===== config.mk =====
export PLATFORM = ihp-sg13g2
export DESIGN_NAME = reg_ctx_mover
export DESIGN_NICKNAME = d
export VERILOG_FILES = /design/src/rtl/reg_ctx_mover_pkg.sv /design/src/rtl/reg_ctx_mover_addr_gen.sv /design/src/rtl/reg_ctx_mover.sv
export SDC_FILE = /design/constraint.sdc
export NUM_CORES = 1
export LEC_CHECK = 0
export CORE_ASPECT_RATIO = 1.5
export CORE_MARGIN = 25
export CORE_UTILIZATION = 48
export CTS_CLUSTER_DIAMETER = 120
export DETAILED_ROUTE_END_ITERATION = 10
export DONT_BUFFER_PORTS = 1
export MAX_ROUTING_LAYER = Metal4
export PLACE_DENSITY = 0.67
export SYNTH_ARGS = -nofsm -noshare
export SYNTH_HDL_FRONTEND = slang
export SYNTH_SLANG_ARGS = --single-unit

===== constraint.sdc =====
create_clock -name clk -period 1.45 [get_ports clk]
set_clock_uncertainty 0.1 [all_clocks]
set_input_delay 0.145 -clock clk [delete_from_list [all_inputs] [get_ports clk]]
set_output_delay 0.145 -clock clk [all_outputs]
set_load 0.005 [all_outputs]

===== src/rtl/reg_ctx_mover_pkg.sv =====
// Shared types and constants for the register-context mover.
package reg_ctx_mover_pkg;

  typedef enum logic [2:0] {
    IDLE     = 3'd0,
    SAVE_REQ = 3'd1,
    RD_REQ   = 3'd2,
    RD_WB    = 3'd3,
    DONE     = 3'd4,
    CHK_REQ  = 3'd5,
    CHK_WB   = 3'd6
  } state_e;

  localparam int unsigned CTX_NUM_REGS = 32;
  localparam int unsigned REG_IDX_W    = 5;
  localparam int unsigned PC_SLOT      = 0;
  localparam int unsigned CHK_OFFSET   = CTX_NUM_REGS;

endpackage


===== src/rtl/reg_ctx_mover_addr_gen.sv =====
// Slot counter for the context block: idx, base+idx (or base+CHK_OFFSET) and last-slot flag.
module ctx_addr_gen
  import reg_ctx_mover_pkg::*;
#(
  parameter int unsigned ADDR_WIDTH = 32,
  parameter int unsigned NUM_REGS   = CTX_NUM_REGS,
  parameter int unsigned IDX_W      = $clog2(NUM_REGS)
) (
  input  logic                  clk,
  input  logic                  reset_n,
  input  logic                  clr_i,
  input  logic                  inc_i,
  input  logic                  chk_sel_i,
  input  logic [ADDR_WIDTH-1:0] base_i,
  output logic [IDX_W-1:0]      idx_o,
  output logic [ADDR_WIDTH-1:0] addr_o,
  output logic                  last_o
);

  logic [IDX_W-1:0] idx_q;

  // NOTE: sequential state uses non-blocking assignments so every flop samples pre-edge values.
  always_ff @(posedge clk) begin
    if (!reset_n) begin
      idx_q <= '0;
    end else if (clr_i) begin
      idx_q <= '0;
    end else if (inc_i) begin
      idx_q <= idx_q + IDX_W'(1);
    end
  end

  // Address arithmetic wraps naturally at 2^ADDR_WIDTH.
  assign addr_o = base_i + (chk_sel_i ? ADDR_WIDTH'(CHK_OFFSET) : ADDR_WIDTH'(idx_q));
  assign last_o = (idx_q == IDX_W'(NUM_REGS - 1));
  assign idx_o  = idx_q;

endmodule


===== src/rtl/reg_ctx_mover.sv =====
// Moves one register bank to/from a memory context block (SAVE / RESTORE).
// Optional CTX_CHECKSUM_EN appends an XOR checksum word and a chk_err output.
module reg_ctx_mover
  import reg_ctx_mover_pkg::*;
#(
  parameter int unsigned DATA_WIDTH = 32,
  parameter int unsigned ADDR_WIDTH = 32,
  parameter int unsigned NUM_REGS   = CTX_NUM_REGS
) (
  input  logic                  clk,
  input  logic                  reset_n,
  input  logic                  start,
  input  logic                  cmd_save,
  input  logic                  bank_sel,
  input  logic [ADDR_WIDTH-1:0] base_addr,
  input  logic [DATA_WIDTH-1:0] proc_pc,
  output logic [REG_IDX_W-1:0]  rf_rd_addr,
  output logic                  rf_rd_bank,
  input  logic [DATA_WIDTH-1:0] rf_rd_data,
  output logic                  rf_wr_en,
  output logic [REG_IDX_W-1:0]  rf_wr_addr,
  output logic                  rf_wr_bank,
  output logic [DATA_WIDTH-1:0] rf_wr_data,
  output logic                  mem_req,
  output logic                  mem_we,
  output logic [ADDR_WIDTH-1:0] mem_addr,
  output logic [DATA_WIDTH-1:0] mem_wdata,
  input  logic                  mem_ack,
  input  logic [DATA_WIDTH-1:0] mem_rdata,
  output logic                  busy,
  output logic                  done,
  output logic [DATA_WIDTH-1:0] restored_pc
`ifdef CTX_CHECKSUM_EN
  ,
  output logic                  chk_err
`endif
);

  localparam int unsigned IDX_W = $clog2(NUM_REGS);

  state_e                state_q;
  logic                  save_q;
  logic                  bank_q;
  logic [ADDR_WIDTH-1:0] base_q;
  logic [DATA_WIDTH-1:0] pc_q;
  logic [DATA_WIDTH-1:0] rdata_q;
  logic [DATA_WIDTH-1:0] restored_pc_q;
`ifdef CTX_CHECKSUM_EN
  logic [DATA_WIDTH-1:0] chk_q;
  logic                  chk_err_q;
`endif

  logic [IDX_W-1:0]      idx;
  logic [ADDR_WIDTH-1:0] slot_addr;
  logic                  last_slot;
  logic                  accept;
  logic                  idx_clr;
  logic                  idx_inc;
  logic                  pc_slot;
  logic [DATA_WIDTH-1:0] save_word;

  assign accept    = (state_q == IDLE) && start;
  assign idx_clr   = accept || (state_q == DONE);
  assign idx_inc   = ((state_q == SAVE_REQ && mem_ack) || state_q == RD_WB) && !last_slot;
  assign pc_slot   = (idx == IDX_W'(PC_SLOT));
  assign save_word = pc_slot ? pc_q : rf_rd_data;

  ctx_addr_gen #(
    .ADDR_WIDTH (ADDR_WIDTH),
    .NUM_REGS   (NUM_REGS),
    .IDX_W      (IDX_W)
  ) u_addr_gen (
    .clk       (clk),
    .reset_n   (reset_n),
    .clr_i     (idx_clr),
    .inc_i     (idx_inc),
    .chk_sel_i (state_q == CHK_REQ),
    .base_i    (base_q),
    .idx_o     (idx),
    .addr_o    (slot_addr),
    .last_o    (last_slot)
  );

  always_ff @(posedge clk) begin
    if (!reset_n) begin
      state_q       <= IDLE;
      save_q        <= 1'b0;
      bank_q        <= 1'b0;
      base_q        <= '0;
      pc_q          <= '0;
      rdata_q       <= '0;
      restored_pc_q <= '0;
`ifdef CTX_CHECKSUM_EN
      chk_q         <= '0;
      chk_err_q     <= 1'b0;
`endif
    end else begin
      case (state_q)
        IDLE: begin
          if (start) begin
            save_q  <= cmd_save;
            bank_q  <= bank_sel;
            base_q  <= base_addr;
            pc_q    <= proc_pc;
            state_q <= cmd_save ? SAVE_REQ : RD_REQ;
`ifdef CTX_CHECKSUM_EN
            chk_q     <= '0;
            chk_err_q <= 1'b0;
`endif
          end
        end
        SAVE_REQ: begin
          if (mem_ack) begin
`ifdef CTX_CHECKSUM_EN
            chk_q <= chk_q ^ save_word;
            if (last_slot) state_q <= CHK_REQ;
`else
            if (last_slot) state_q <= DONE;
`endif
          end
        end
        RD_REQ: begin
          if (mem_ack) begin
            rdata_q <= mem_rdata;
            state_q <= RD_WB;
          end
        end
        RD_WB: begin
          if (pc_slot) restored_pc_q <= rdata_q;
`ifdef CTX_CHECKSUM_EN
          chk_q   <= chk_q ^ rdata_q;
          state_q <= last_slot ? CHK_REQ : RD_REQ;
`else
          state_q <= last_slot ? DONE : RD_REQ;
`endif
        end
`ifdef CTX_CHECKSUM_EN
        CHK_REQ: begin
          if (mem_ack) begin
            rdata_q <= mem_rdata;
            state_q <= save_q ? DONE : CHK_WB;
          end
        end
        CHK_WB: begin
          chk_err_q <= (rdata_q != chk_q);
          state_q   <= DONE;
        end
`endif
        DONE:    state_q <= IDLE;
        default: state_q <= IDLE;
      endcase
    end
  end

  // NOTE: every output gets a default first so no path through the case infers a latch.
  always_comb begin
    mem_req    = 1'b0;
    mem_we     = 1'b0;
    mem_addr   = '0;
    mem_wdata  = '0;
    rf_rd_addr = '0;
    rf_rd_bank = 1'b0;
    rf_wr_en   = 1'b0;
    rf_wr_addr = '0;
    rf_wr_bank = 1'b0;
    rf_wr_data = '0;
    case (state_q)
      SAVE_REQ: begin
        mem_req    = 1'b1;
        mem_we     = 1'b1;
        mem_addr   = slot_addr;
        mem_wdata  = save_word;
        rf_rd_addr = REG_IDX_W'(idx);
        rf_rd_bank = bank_q;
      end
      RD_REQ: begin
        mem_req  = 1'b1;
        mem_addr = slot_addr;
      end
      RD_WB: begin
        if (!pc_slot) begin
          rf_wr_en   = 1'b1;
          rf_wr_addr = REG_IDX_W'(idx);
          rf_wr_bank = bank_q;
          rf_wr_data = rdata_q;
        end
      end
      CHK_REQ: begin
        mem_req  = 1'b1;
        mem_we   = save_q;
        mem_addr = slot_addr;
`ifdef CTX_CHECKSUM_EN
        mem_wdata = save_q ? chk_q : '0;
`endif
      end
      default: ;
    endcase
  end

  assign busy        = (state_q != IDLE) && (state_q != DONE);
  assign done        = (state_q == DONE);
  assign restored_pc = restored_pc_q;
`ifdef CTX_CHECKSUM_EN
  assign chk_err     = chk_err_q;
`endif

endmodule


# Word-level counts from Yosys, hierarchy flattened
# Index checks and enable logic that the tools add are counted.
# Widths: inputs -> output; s select.
# word_totals
mem_count	0
romBits	0
latch_bits	0
word_cells	61
in_bits	134
ff_bits	138
mem_bits_rw	0
# classes
shift	0
reduce_logical	16
multipliers	0
n_lt_le_gt_ge	0
div	0
add_sub_neg	2
n_eq_ne	11
n_bitwise	1
n_mux	23
# op_table
op	count
$mux 32	5
$add 32x32->32	1
$mux 3	5
$mux 5	3
$pmux 3 s4	1
$ne 2x2->1 const B	4
$eq 3x2->1 const B	2
$eq 3x3->1 const B	2
$mux 1	6
$mux 6	1
$reduce_and 2->1	3
$add 5x1->5 const B	1
$eq 5x5->1 const B	1
$logic_not 5->1	1
$logic_and 1x1->1	4
$reduce_and 4->1	1
$eq 3x1->1 const B	1
$logic_not 3->1	1
$ne 3x3->1 const B	1
$reduce_bool 3->1	1
$reduce_or 3->1	1
$logic_or 1x1->1	2
$mux 2	1
$pmux 1 s2	1
other kinds (3)	3

# Longest topological paths before layout
# Gate-level depths: netlist (run 1).
# logic_depth
ltp_word	4
mapped_depth	11

# Modules after synthesis
# From an unflattened synthesis (run 1), not the netlist that was laid out.
# hier_totals
hier_cells	980
hier_area_um2	14934.3
# by_module_without_submodules
mod	seq_area_each_um2	instances	cells_each	area_per_inst_um2
reg_ctx_mover	6515.5	1	838	13165.3
ctx_addr_gen	244.9	1	142	1769.0

# Worst setup path after synthesis (run 1)
# No wires, ideal clock.
# synth_timing
path_type	flip-flop to output port
from	register u_addr_gen.idx_q[1] (netlist: u_addr_gen.idx_o[1])
to	output port mem_addr[26]
arrival_ns	1.183
setup_slack_ns	0.022
stages_incl_launch_ff	12
cell_sequence	dfrbpq_1 buf_8 a22oi_1 o21ai_1 buf_2 a21o_2 buf_8 a21o_1 buf_4 buf_8 nand3_1 mux2_1
# synth_between
elab_chain_len	3
# synth_rtl
item	line_no	text
start: declaration	reg_ctx_mover_addr_gen.sv:20	logic [IDX_W-1:0] idx_q;
start signal: assignment	reg_ctx_mover_addr_gen.sv:29	idx_q <= idx_q + IDX_W'(1);
$mux 6	reg_ctx_mover_addr_gen.sv:34	assign addr_o = base_i + (chk_sel_i ? ADDR_WIDTH'(CHK_OFFSET) : ADDR_WIDTH'(idx_q));
$add 32x32->32	reg_ctx_mover_addr_gen.sv:34	
$mux 32	reg_ctx_mover.sv:167	case (state_q)
end: declaration	reg_ctx_mover.sv:26	output logic [ADDR_WIDTH-1:0] mem_addr,
# No other way between the ends.

# Worst setup path in the final report (run 1)
# layout_timing
from	register u_addr_gen.idx_q[1] (netlist: u_addr_gen.idx_o[1])
to	output port mem_addr[11]
# The elaborated chain is that of the path after synthesis.

==> summary.md, run 1 <==
| Metric | Value |
|---|---|
| HPWL Detailed | `26710 µm` |
| Inst Count DP | `1031` |
| Total number of vias | `7032` |
| Initial core utilization | `48.94%` |
| Post-synthesis register bit count | `138` |
| Via count of the first global-routing pass | `6760` |
| Min-Delay Endpoint | `state_q[1]` |
| Post-synthesis sequential area ratio | `45.93%` |
| Failing checks | `fanout limit, setup timing` |
| Pwr dens | `584.1 nW/µm²` |
| Ant diodes | `0` |
| Die W | `193.0 µm` |
| Worst Path Class, Setup | `flop to primary output` |
| Worst Tran Pin Value | `654.6 ps` |
| Worst reg2reg path depth | `8` |
| Top sig layer | `Metal4` |
| Cell Count, Final, Fillers Out | `1234` |
| Initial DRC Count | `457` |
| Vias per inst | `5.699` |
| GR Overflow Total | `0` |
| Slew Viols, Final | `0` |
| Post-Route WL | `39020 µm` |
| Metal4 wire len | `2215 µm` |
| Critical Path Start Type | `flop` |
| Aggregate global-route resource usage | `12.97%` |
| Total CTS buffers | `49` |
| Slowest library cell on the worst path | `dfrbpq_2` |
| Clock root buffer master | `buf_8` |
| Pins over their fanout limit | `3` |
| Clock Tree Buf Depth | `3` |
| Min-Delay Path Depth | `5` |
| WL per Instance | `31.62 µm` |
| Fraction of layout cells with a size suffix above 1 | `23.58%` |
| Crit. End Element | `primary output` |
| Placed cell area | `15920 µm²` |
| Worst EP required | `1210 ps` |
| Global-route wire length before repair | `52900 µm` |
| Die area | `51040 µm²` |
| Max frequency | `571.9 MHz` |
| Fill cell count | `1270` |
| Layout Cell Area excl Fill | `21060 µm²` |
| Die Height | `264.5 µm` |
| Wire length on Metal2 | `21300 µm` |
| Max-cap viol count | `0` |
| RD Place Congestion | `0.7016` |
| RSZ-0062 raised after global routing | `yes` |
| VDD IR max | `7.353 mV` |
| H-tree levels | `5` |
| Metal3 wire length | `15510 µm` |
| Count of cell types in the netlist | `35` |
| Hold Crit Class | `input pin to flop` |
| YS warnings | `1` |
| IO buf count | `0` |
| Status | `finished with violations` |
| Pre-CTS WS | `-28.43 ps` |
| Synth Flop Type | `dfrbpq_1` |
| CP peak stage delay | `200 ps` |
| Final setup TNS | `-16490 ps` |
| Final core occ | `70.03%` |
| Hold Startpoint | `mem_ack` |
| Slew headroom | `73.89%` |
| DRT antenna net count | `0` |
| DRC violation count after routing | `0` |
| Site row count | `56` |
| Crit path top cell by count | `a21o_2` |
| Tap cells | `0` |
| Io pins | `279` |
| Sink Count | `138` |
| Clk slew on worst S/H paths | `30 ps` |
| Final WS setup | `-298.6 ps` |
| Worst-skew pair later-pin latency | `360 ps` |
| Nets@finish | `1360` |
| Avg Cell Area, Syn | `17.07 µm²` |
| Placeable Area | `30080 µm²` |
| P&R area growth vs syn | `43.10%` |
| P_leak | `772.6 nW` |
| Critical path cell sequence | `a22oi_1 -> o21ai_1 -> a21o_2 -> a21o_2 -> buf_2 -> buf_8 -> nand2_2 -> mux2_1` |
| Pin count of the biggest net entering global routing | `135` |
| Final-report hold violation count | `0` |
| Launch point of the worst path | `u_addr_gen.idx_o[1]` |
| Final setup viols | `95` |
| FF-to-FF setup slack | `10 ps` |
| CP Max Fanout | `5` |
| Worst Hold Slack | `57.94 ps` |
| Synthesized area | `14720 µm²` |
| Initial antenna violation count | `0` |
| Period utilisation layout | `120.6%` |
| Total power | `12.30 mW` |
| TritonCTS clock tree | `built` |
| RR Startpoint | `state_q[0]` |
| First drt pass iteration count | `4` |
| Crit path DAT | `1500 ps` |
| Post-Syn Instances | `862` |
| Reg2reg end | `pc_q[25]` |
| Clock period minus worst slack | `1749 ps` |
flip-flops by register name, summed over array words and instances (netlist names):
signal and flops:
u_addr_gen.idx_o 5, save_q 1, state_q 3, restored_pc 32, base_q 32, pc_q 32, bank_q 1, rdata_q 32
where the power goes:
part           internal [mW]  switching (mW)
Clock                   3.29            1.43
Sequential              5.50           0.127
Combinational           1.09           0.859
Total                   9.88            2.42
synthesized netlist by cell type, types with 14 or more instances:
library cell | instances | area [µm²]
a21oi_1 | 44 | 399.2
mux2_1 | 138 | 2504
nand4_1 | 14 | 152.4
dfrbpq_1 | 138 | 6760
buf_2 | 22 | 199.6
o21ai_1 | 23 | 208.7
nor2_1 | 26 | 188.7
buf_1 | 44 | 319.3
nand2_1 | 92 | 667.7
nor2b_1 | 20 | 181.4
and2_1 | 190 | 1724
nand3_1 | 15 | 136.1
critical path, delay by kind of cell (launching register included):
family	cells	cell delay, ps
compound gates	4	570
flops	1	200
buf+inv	2	180
mux	1	170
simple gates	1	40
what timing repair did:
action                                 in CTS  in global routing
setup endpoints to repair                 122                166
gates resized for setup                   198                 92
setup buffers                              28                 28
hold buffers                               55                 50
endpoints found under the hold margin     138                108
pin swaps                                  77                 79
worst max path at each step:
stage | to | slack, ps | cells past startpoint
finish | mem_addr[11] | -300 | 8
global route | mem_addr[31] | -410 | 6
CTS | mem_addr[31] | -310 | 6
detailed placement | pc_q[18] | -30 | 7
global placement | pc_q[18] | 7 | 7
floorplan | mem_addr[26] | 20 | 11
cell usage in the layout, fill, tap and decap left out, drive strengths merged:
cell,count
a21o,6
a21oi,45
a221oi,3
a22oi,2
and2,190
and3,8
and4,4
buf,201
dfrbpq,138
dlygate4sd2,1
dlygate4sd3,103
inv,18
mux2,138
nand2,92
nand2b,5
nand3,15
nand3b,5
nand4,14
nor2,27
nor2b,21
nor3,3
nor4,3
o21ai,23
or2,5
or3,2
or4,13
tiehi,138
xnor2,4
xor2,7
layout make-up:
class	count	area [µm²]	area share [%]
clock buffers	49	1504	7.142
clock inverters	10	54.43	0.2584
tie cells	138	1002	4.755
inverters	8	61.69	0.2929
repair buffers	256	3999	18.99
flip-flops and latches	138	6779	32.18
multi-input cells	635	7662	36.38
kinds of logic (layout without fill, tap and decap cells):
family / count (synthesis) / after routing / synth area share [%]
DFF: 138 / 138 / 45.93
AOI/OAI and AO/OA: 79 / 79 / 5.202
xor gates and xnor gates: 11 / 11 / 1.085
muxes: 138 / 138 / 17.01
other: 1 / 138 / 0.04931
and+or+nand+nor: 407 / 407 / 25.02
buffers and inverters: 88 / 323 / 5.695
routing by layer:
metal	GRT usage, %	vias to the layer above
Metal5	-	-
Metal4	0.08744	0
Metal3	13.54	242
Metal2	25.11	3207
Metal1	-	3583
Power figures use the tool's default switching activity.
==> run 2, diff against run 1 <==
- PLACE_DENSITY: 0.67 -> 0.76
- SYNTH_HIERARCHICAL: default -> 1
==> run 2 against run 1 <==
Net effect:
- clock-buffer cell count unchanged
- critical path type unchanged
- the run ends with hold timing, fanout limit, setup timing unresolved
- largest cell class unchanged
- register-to-register slack got worse by 120 ps
- sequential power increased by 7.8%
- global-route usage increased by 2.9 points
- area after synthesis increased by 1.5%
==> summary.md, run 2 <==
| Metric | Value |
|---|---|
| Status | `finished with violations (unchanged)` |
| Failing checks | `hold timing, fanout limit, setup timing (was fanout limit, setup timing)` |
| Fill cell count | `1132 (was 1270)` |
| Post-synthesis xor/xnor area fraction | `3.888% (was 1.085%)` |
| Die area | `51620 µm² (was 51040 µm²)` |
| P&R area growth vs syn | `48.71% (was 43.10%)` |
| Final-report hold violation count | `2 (was 0)` |
| Synthesized area | `14930 µm² (was 14720 µm²)` |
| GR Overflow Total | `0 (unchanged)` |
| Worst-skew pair later-pin latency | `360 ps (about the same)` |
| Avg Cell Area, Syn | `15.24 µm² (was 17.07 µm²)` |
| Hold Crit Class | `input pin to flop (unchanged)` |
| Top-area cell type share of the netlist area | `45.27% (was 45.93%)` |
| Wire length on Metal2 | `25540 µm (was 21300 µm)` |
| Final core occ | `73.10% (was 70.03%)` |
| Largest family of logic cells by synthesized area | `simple AND/OR/NAND/NOR gates (unchanged)` |
| RD Place Congestion | `0.7154 (was 0.7016)` |
| Critical Path Start Type | `flop (unchanged)` |
| Tap cells | `0 (unchanged)` |
| Simple-Gate Fraction of Synth Area | `23.16% (was 25.02%)` |
| Clock root buffer master | `buf_8 (unchanged)` |
| Synth cell count leaders | `nand3_1 (141), o21ai_1 (141), dfrbpq_1 (138), a21oi_1 (136), and2_1 (113) (was and2_1 (190), dfrbpq_1 (138), mux2_1 (138), nand2_1 (92))` |
| Pin count of the biggest net entering global routing | `46 (was 135)` |
| Max-cap viol count | `0 (unchanged)` |
| CP Max Fanout | `5 (unchanged)` |
| Compound-Gate Fraction of Synth Area | `17.46% (was 5.202%)` |
| Count of cell types in the netlist | `35 (unchanged)` |
| Worst reg2reg path depth | `9 (was 8)` |
| Worst Path Class, Setup | `flop to primary output (unchanged)` |
| P_leak | `749.6 nW (was 772.6 nW)` |
| FF-to-FF setup slack | `-110 ps (was 10 ps)` |
| HPWL Detailed | `31490 µm (was 26710 µm)` |
| Post-Route WL | `48950 µm (was 39020 µm)` |
| H-tree levels | `5 (unchanged)` |
| First drt pass iteration count | `5 (was 4)` |
| RSZ-0062 raised after global routing | `yes (unchanged)` |
| Die W | `194.0 µm (was 193.0 µm)` |
| Synth Flop Type | `dfrbpq_1 (unchanged)` |
| Launch point of the worst path | `u_addr_gen/idx_o[3] (was u_addr_gen.idx_o[1])` |
| Die Height | `266.0 µm (was 264.5 µm)` |
| Clk slew on worst S/H paths | `30 ps (about the same)` |
| Multiplexer share of the synthesized area | `4.009% (was 17.01%)` |
| Post-synthesis register bit count | `138 (unchanged)` |
| Vias per inst | `6.516 (was 5.699)` |
| Total CTS buffers | `49 (unchanged)` |
| Crit. End Element | `primary output (unchanged)` |
| Worst Setup EP | `mem_addr[17] (was mem_addr[11])` |
| Io pins | `279 (unchanged)` |
| Nets@finish | `1589 (was 1360)` |
| Total number of vias | `9533 (was 7032)` |
| Post-Syn Instances | `980 (was 862)` |
| Top cells by area, synth | `dfrbpq_1 (45%), nand3_1 (8.6%), o21ai_1 (8.6%), a21oi_1 (8.3%), and2_1 (6.9%) (was dfrbpq_1 (46%), mux2_1 (17%), and2_1 (12%), nand2_1 (4.5%), a21oi_1 (2.7%))` |
| Initial core utilization | `49.16% (was 48.94%)` |
| Aggregate global-route resource usage | `15.88% (was 12.97%)` |
| Slew Viols, Final | `0 (unchanged)` |
| Commonest non-fill, non-tap cells in the layout | `buf_1 (169), nand3_1 (141), o21ai_1 (141) (was and2_1 (181), mux2_1 (138), tiehi (138))` |
| Initial DRC Count | `882 (was 457)` |
| Metal3 wire length | `19070 µm (was 15510 µm)` |
| Worst EP required | `1210 ps (about the same)` |
| VDD IR max | `12.80 mV (was 7.353 mV)` |
| Reg2reg end | `restored_pc[13] (was pc_q[25])` |
| Initial antenna violation count | `0 (unchanged)` |
| Site row count | `56 (unchanged)` |
| Worst Hold Slack | `-4.759 ps (was 57.94 ps)` |
| DRT antenna net count | `0 (unchanged)` |
| Max frequency | `487.3 MHz (was 571.9 MHz)` |
| Clock Tree Buf Depth | `3 (unchanged)` |
| Cell type with the largest total area after synthesis | `dfrbpq_1 (unchanged)` |
| Final setup TNS | `-36310 ps (was -16490 ps)` |
| WL per Instance | `33.46 µm (was 31.62 µm)` |
| Clock period minus worst slack | `2052 ps (was 1749 ps)` |
| DRC violation count after routing | `0 (unchanged)` |
| Period utilisation layout | `141.5% (was 120.6%)` |
| Slew headroom | `87.53% (was 73.89%)` |
| Final WS setup | `-602.3 ps (was -298.6 ps)` |
| YS warnings | `4 (was 1)` |
| Placeable Area | `30380 µm² (was 30080 µm²)` |
| Worst Tran Pin Value | `312.7 ps (was 654.6 ps)` |
| RR Startpoint | `u_addr_gen/idx_o[3] (was state_q[0])` |
| Pwr dens | `690.6 nW/µm² (was 584.1 nW/µm²)` |
| IO buf count | `0 (unchanged)` |
| Sink Count | `138 (unchanged)` |
| Post-synthesis sequential area ratio | `45.27% (was 45.93%)` |
| Final setup viols | `139 (was 95)` |
| Crit path DAT | `1810 ps (was 1500 ps)` |
| Ant diodes | `0 (unchanged)` |
| Via count of the first global-routing pass | `8770 (was 6760)` |
| Pins over their fanout limit | `1 (was 3)` |
| Fraction of layout cells with a size suffix above 1 | `20.30% (was 23.58%)` |
| Commonest non-fill, non-tap cell in the layout | `buf_1 (was and2_1)` |
| TritonCTS clock tree | `built (unchanged)` |
| Global-route wire length before repair | `66780 µm (was 52900 µm)` |
| Metal4 wire len | `4336 µm (was 2215 µm)` |
run 2: cell families after synthesis:
family,after synthesis
AND/OR/NAND/NOR,374
flip-flops,138
buffers and inverters,109
AO/OA/AOI/OAI,284
other,2
XOR/XNOR,40
multiplexers,33
run 2: worst min-delay path by stage:
stage,startpoint,endpoint,slack [ps],cells past startpoint
after CTS,mem_ack,u_addr_gen/idx_o[2],9,5
after detailed placement,mem_rdata[7],rdata_q[7],160,2
final,reset_n,save_q,-5,3
after global routing,reset_n,base_q[1],7,3
after global placement,base_addr[0],base_q[0],160,2
after floorplan,bank_sel,bank_q,150,2
run 2: cell type report:
cell class	count	area [µm²]	share of cell area [%]
Clock buffer	49	1504	6.773
Clock inverter	10	54.43	0.2451
Inverter	11	76.20	0.3431
Multi-Input combinational cell	731	7717	34.75
Sequential cell	138	6770	30.48
Tie cell	138	1002	4.510
Timing Repair Buffer	386	5086	22.90
run 2: timing repair:
action,CTS,global route
endpoints found under the hold margin,116,0
setup endpoints to repair,137,156
pin swaps,62,54
hold buffers,102,0
setup buffers,27,52
gates resized for setup,158,107
gates cloned,0,0
run 2: critical path, cell delays in order (launching register included):
cell and delay [ps]:
dfrbpq_2 200, and2_1 100, nor4_2 180, a221oi_1 150, buf_8 110, nor4_2 240
buf_1 130, nand3_1 100, xnor2_1 100, nor2b_2 130
run 2: where the power goes:
part | total (mW) | switching [mW] | internal [mW]
registers | 6.07 | 0.231 | 5.84
logic | 4.46 | 2.42 | 2.04
clock network | 4.81 | 1.52 | 3.29
run 2: per-stage QoR:
step	setup slack, ps	total power [mW]	instance area, µm²	instances	hold WS [ps]
final	-602.3	15.34	22210	1463	-4.759
after global routing	-744.1	15.87	22210	1463	6.916
after CTS	-477.3	14.70	21390	1416	9.102
after detailed placement	-132.5	9.101	16990	1231	157.9
after global placement	-99.35	9.028	16990	1231	155.9
after floorplan	-192.9	8.075	15980	1116	154.3
run 2: metal layers:
| metal | share of wire, % | vias up | track usage [%] |
|---|---|---|---|
| Metal1 | - | 4359 | - |
| Metal2 | 52 | 4547 | 30.77 |
| Metal3 | 39 | 627 | 15.87 |
| Metal4 | 8.9 | 0 | 1.009 |
| Metal5 | 0 | - | - |
==> run 3, diff against run 2 <==
- CORE_ASPECT_RATIO: 1.5 -> 0.9
- CTS_CLUSTER_SIZE: default -> 4
- SKIP_LAST_GASP: default -> 1
==> run 3 against run 2 <==
Net effect:
- hold slack better by 38 ps
- first-iteration DRC count down 21%
- global-route usage down 0.43 points
- final cell count down 1.2%
- the run ends with fanout limit, setup timing unresolved
- via count down 4.7%
- highest routed layer unchanged
- critical endpoint is now mem_addr[25]
- critical path depth up 3
==> summary.md, run 3 (same netlist as run 2, synthesis figures left out) <==
| Metric | Value |
|---|---|
| Status | `finished with violations (unchanged)` |
| Failing checks | `fanout limit, setup timing (was hold timing, fanout limit, setup timing)` |
| Global-route wire length before repair | `65670 µm (was 66780 µm)` |
| Clock root buffer master | `buf_8 (unchanged)` |
| Initial antenna violation count | `0 (unchanged)` |
| Fill cell count | `1257 (was 1132)` |
| P_leak | `731.1 nW (was 749.6 nW)` |
| Multi-input gate area in the final layout | `7611 µm² (was 7717 µm²)` |
| Final setup TNS | `-30360 ps (was -36310 ps)` |
| DRC violation count after routing | `0 (unchanged)` |
| Register Area | `6768 µm² (was 6770 µm²)` |
| Clock Tree Buf Depth | `3 (unchanged)` |
| Inst Count DP | `1235 (was 1231)` |
| Tap cells | `0 (unchanged)` |
| Reg power frac | `40.7% (was 39.6%)` |
| Max-cap viol count | `0 (unchanged)` |
| Commonest non-fill, non-tap cell in the layout | `buf_1 (unchanged)` |
| Worst Path Class, Setup | `flop to primary output (unchanged)` |
| Clock period minus worst slack | `2038 ps (was 2052 ps)` |
| Metal3 wire length | `19430 µm (was 19070 µm)` |
| WL per Instance | `32.44 µm (was 33.46 µm)` |
| RSZ-0062 raised after global routing | `yes (unchanged)` |
| Switching power share of the total | `26.57% (was 27.16%)` |
| Crit. End Element | `primary output (unchanged)` |
| Layout Cell Area excl Fill | `21610 µm² (was 22210 µm²)` |
| VDD IR max | `12.50 mV (was 12.80 mV)` |
| H-tree levels | `5 (unchanged)` |
| Io pins | `279 (unchanged)` |
| Critical Path Start Type | `flop (unchanged)` |
| Worst Hold Slack | `32.78 ps (was -4.759 ps)` |
| Final WS setup | `-588.3 ps (was -602.3 ps)` |
| Pin count of the biggest net entering global routing | `41 (was 46)` |
| Sw power | `3.962 mW (was 4.166 mW)` |
| Ant diodes | `0 (unchanged)` |
| Initial DRC Count | `697 (was 882)` |
| Worst EP required | `1210 ps (about the same)` |
| Pwr dens | `689.8 nW/µm² (was 690.6 nW/µm²)` |
| Slew headroom | `84.91% (was 87.53%)` |
| Die W | `235.9 µm (was 194.0 µm)` |
| Die Height | `217.3 µm (was 266.0 µm)` |
| Clk pwr share | `31.6% (was 31.3%)` |
| Vias per inst | `6.282 (was 6.516)` |
| Die area | `51280 µm² (was 51620 µm²)` |
| Final core occ | `71.77% (was 73.10%)` |
| HPWL Detailed | `32050 µm (was 31490 µm)` |
| IO buf count | `0 (unchanged)` |
| GR Overflow Total | `0 (unchanged)` |
| Clk slew on worst S/H paths | `20 ps (was 30 ps)` |
| Post-Route WL | `46900 µm (was 48950 µm)` |
| Placed cell area | `17120 µm² (was 16990 µm²)` |
| Aggregate global-route resource usage | `15.46% (was 15.88%)` |
| Combinational power share | `27.7% (was 29.1%)` |
| RD Place Congestion | `0.7434 (was 0.7154)` |
| Slew Viols, Final | `0 (unchanged)` |
| Period utilisation layout | `140.6% (was 141.5%)` |
| Hold Crit Class | `input pin to flop (unchanged)` |
| Final-report hold violation count | `0 (was 2)` |
| CP Max Fanout | `5 (unchanged)` |
| Nets@finish | `1572 (was 1589)` |
| Initial core utilization | `49.59% (was 49.16%)` |
| Worst-skew pair later-pin latency | `360 ps (about the same)` |
| Total CTS buffers | `49 (unchanged)` |
| Pre-CTS WS | `-292.8 ps (was -132.5 ps)` |
| Metal4 wire len | `2841 µm (was 4336 µm)` |
| Cell Count, Final, Fillers Out | `1446 (was 1463)` |
| Pins over their fanout limit | `1 (unchanged)` |
| Top sig layer | `Metal4 (unchanged)` |
| Internal | `10.95 mW (was 11.17 mW)` |
| Site row count | `43 (was 56)` |
| P&R area growth vs syn | `44.72% (was 48.71%)` |
| First drt pass iteration count | `5 (unchanged)` |
| Max frequency | `490.6 MHz (was 487.3 MHz)` |
| TritonCTS clock tree | `built (unchanged)` |
| Crit path DAT | `1790 ps (was 1810 ps)` |
| Worst Tran Pin Value | `378.3 ps (was 312.7 ps)` |
| Fraction of layout cells with a size suffix above 1 | `17.15% (was 20.30%)` |
| Total power | `14.91 mW (was 15.34 mW)` |
| Sink Count | `138 (unchanged)` |
| Commonest non-fill, non-tap cells in the layout | `buf_1 (157), nand3_1 (141), o21ai_1 (141) (was buf_1 (169), nand3_1 (141), o21ai_1 (141))` |
| Via count of the first global-routing pass | `8686 (was 8770)` |
| Wire length on Metal2 | `24630 µm (was 25540 µm)` |
| DRT antenna net count | `0 (unchanged)` |
| Total number of vias | `9084 (was 9533)` |
| Placeable Area | `30120 µm² (was 30380 µm²)` |
| Final setup viols | `130 (was 139)` |
[run 3: changes by cell type in the layout (fill, tap and decap cells not counted), moves of 3 or more]
| cell | previous run | this run |
|---|---|---|
| and2_1 | 89 | 110 |
| and2_2 | 24 | 3 |
| buf_1 | 169 | 157 |
| buf_16 | 31 | 21 |
| a21oi_1 | 99 | 107 |
| a21oi_2 | 38 | 30 |
| buf_4 | 10 | 16 |
| dlygate4sd3_1 | 102 | 106 |
| nor2_1 | 15 | 19 |
| nor2_2 | 7 | 3 |
| buf_8 | 71 | 68 |
[run 3: power by group through the flow]
| stage | sequential, mW | clock [mW] | combinational (mW) |
|---|---|---|---|
| 2_1_floorplan | 6.06 | 0 | 2.01 |
| 3_3_place_gp | 6.08 | 0 | 3.13 |
| 3_5_place_dp | 6.10 | 0 | 3.21 |
| 4_1_cts | 6.06 | 4.73 | 3.71 |
| 5_1_grt | 6.10 | 4.91 | 4.41 |
| 6_report | 6.07 | 4.72 | 4.12 |
[run 3: worst max-delay path, cell delays in order, from the launching register on]
cell,delay [ps]
dfrbpq_1,170
nand2b_2,110
nor2_2,130
a21oi_2,50
nor2b_1,60
a221oi_1,50
buf_2,140
buf_1,100
nor2_2,100
buf_8,100
and4_1,140
xor2_1,130
nor2b_2,140
[run 3: what timing repair did]
item	in CTS	in global routing
setup buffers	17	23
endpoints found under the setup margin	121	135
gates resized for setup	121	45
hold endpoints to repair	107	3
hold buffers	104	2
pin swaps	37	36
cloned	0	0
[run 3: area by class of cell]
cell class	instances	area share (%)
Clock buffer	49	6.959
Clock inverter	10	0.2518
Inverter	11	0.3022
Multi-Input combinational cell	731	35.22
Sequential cell	138	31.31
Tie cell	138	4.634
Timing Repair Buffer	369	21.32
[run 3: path summary, 6_finish.rpt]
kind / startpoint / end / slack (ps) / depth (start not counted)
min reg2reg: pc_q[9] / pc_q[9] / 210 / 2
max: state_q[1] / mem_addr[25] / -590 / 12
max reg2reg: u_addr_gen/idx_o[3] / restored_pc[30] / -100 / 10
min: mem_ack / u_addr_gen/idx_o[3] / 30 / 5
[run 3: layer usage]
layer   vias to the layer above  track usage, %
Metal1                     4319               -
Metal2                     4308           28.88
Metal3                      457           16.73
Metal4                        0          0.4447
Metal5                        -               -
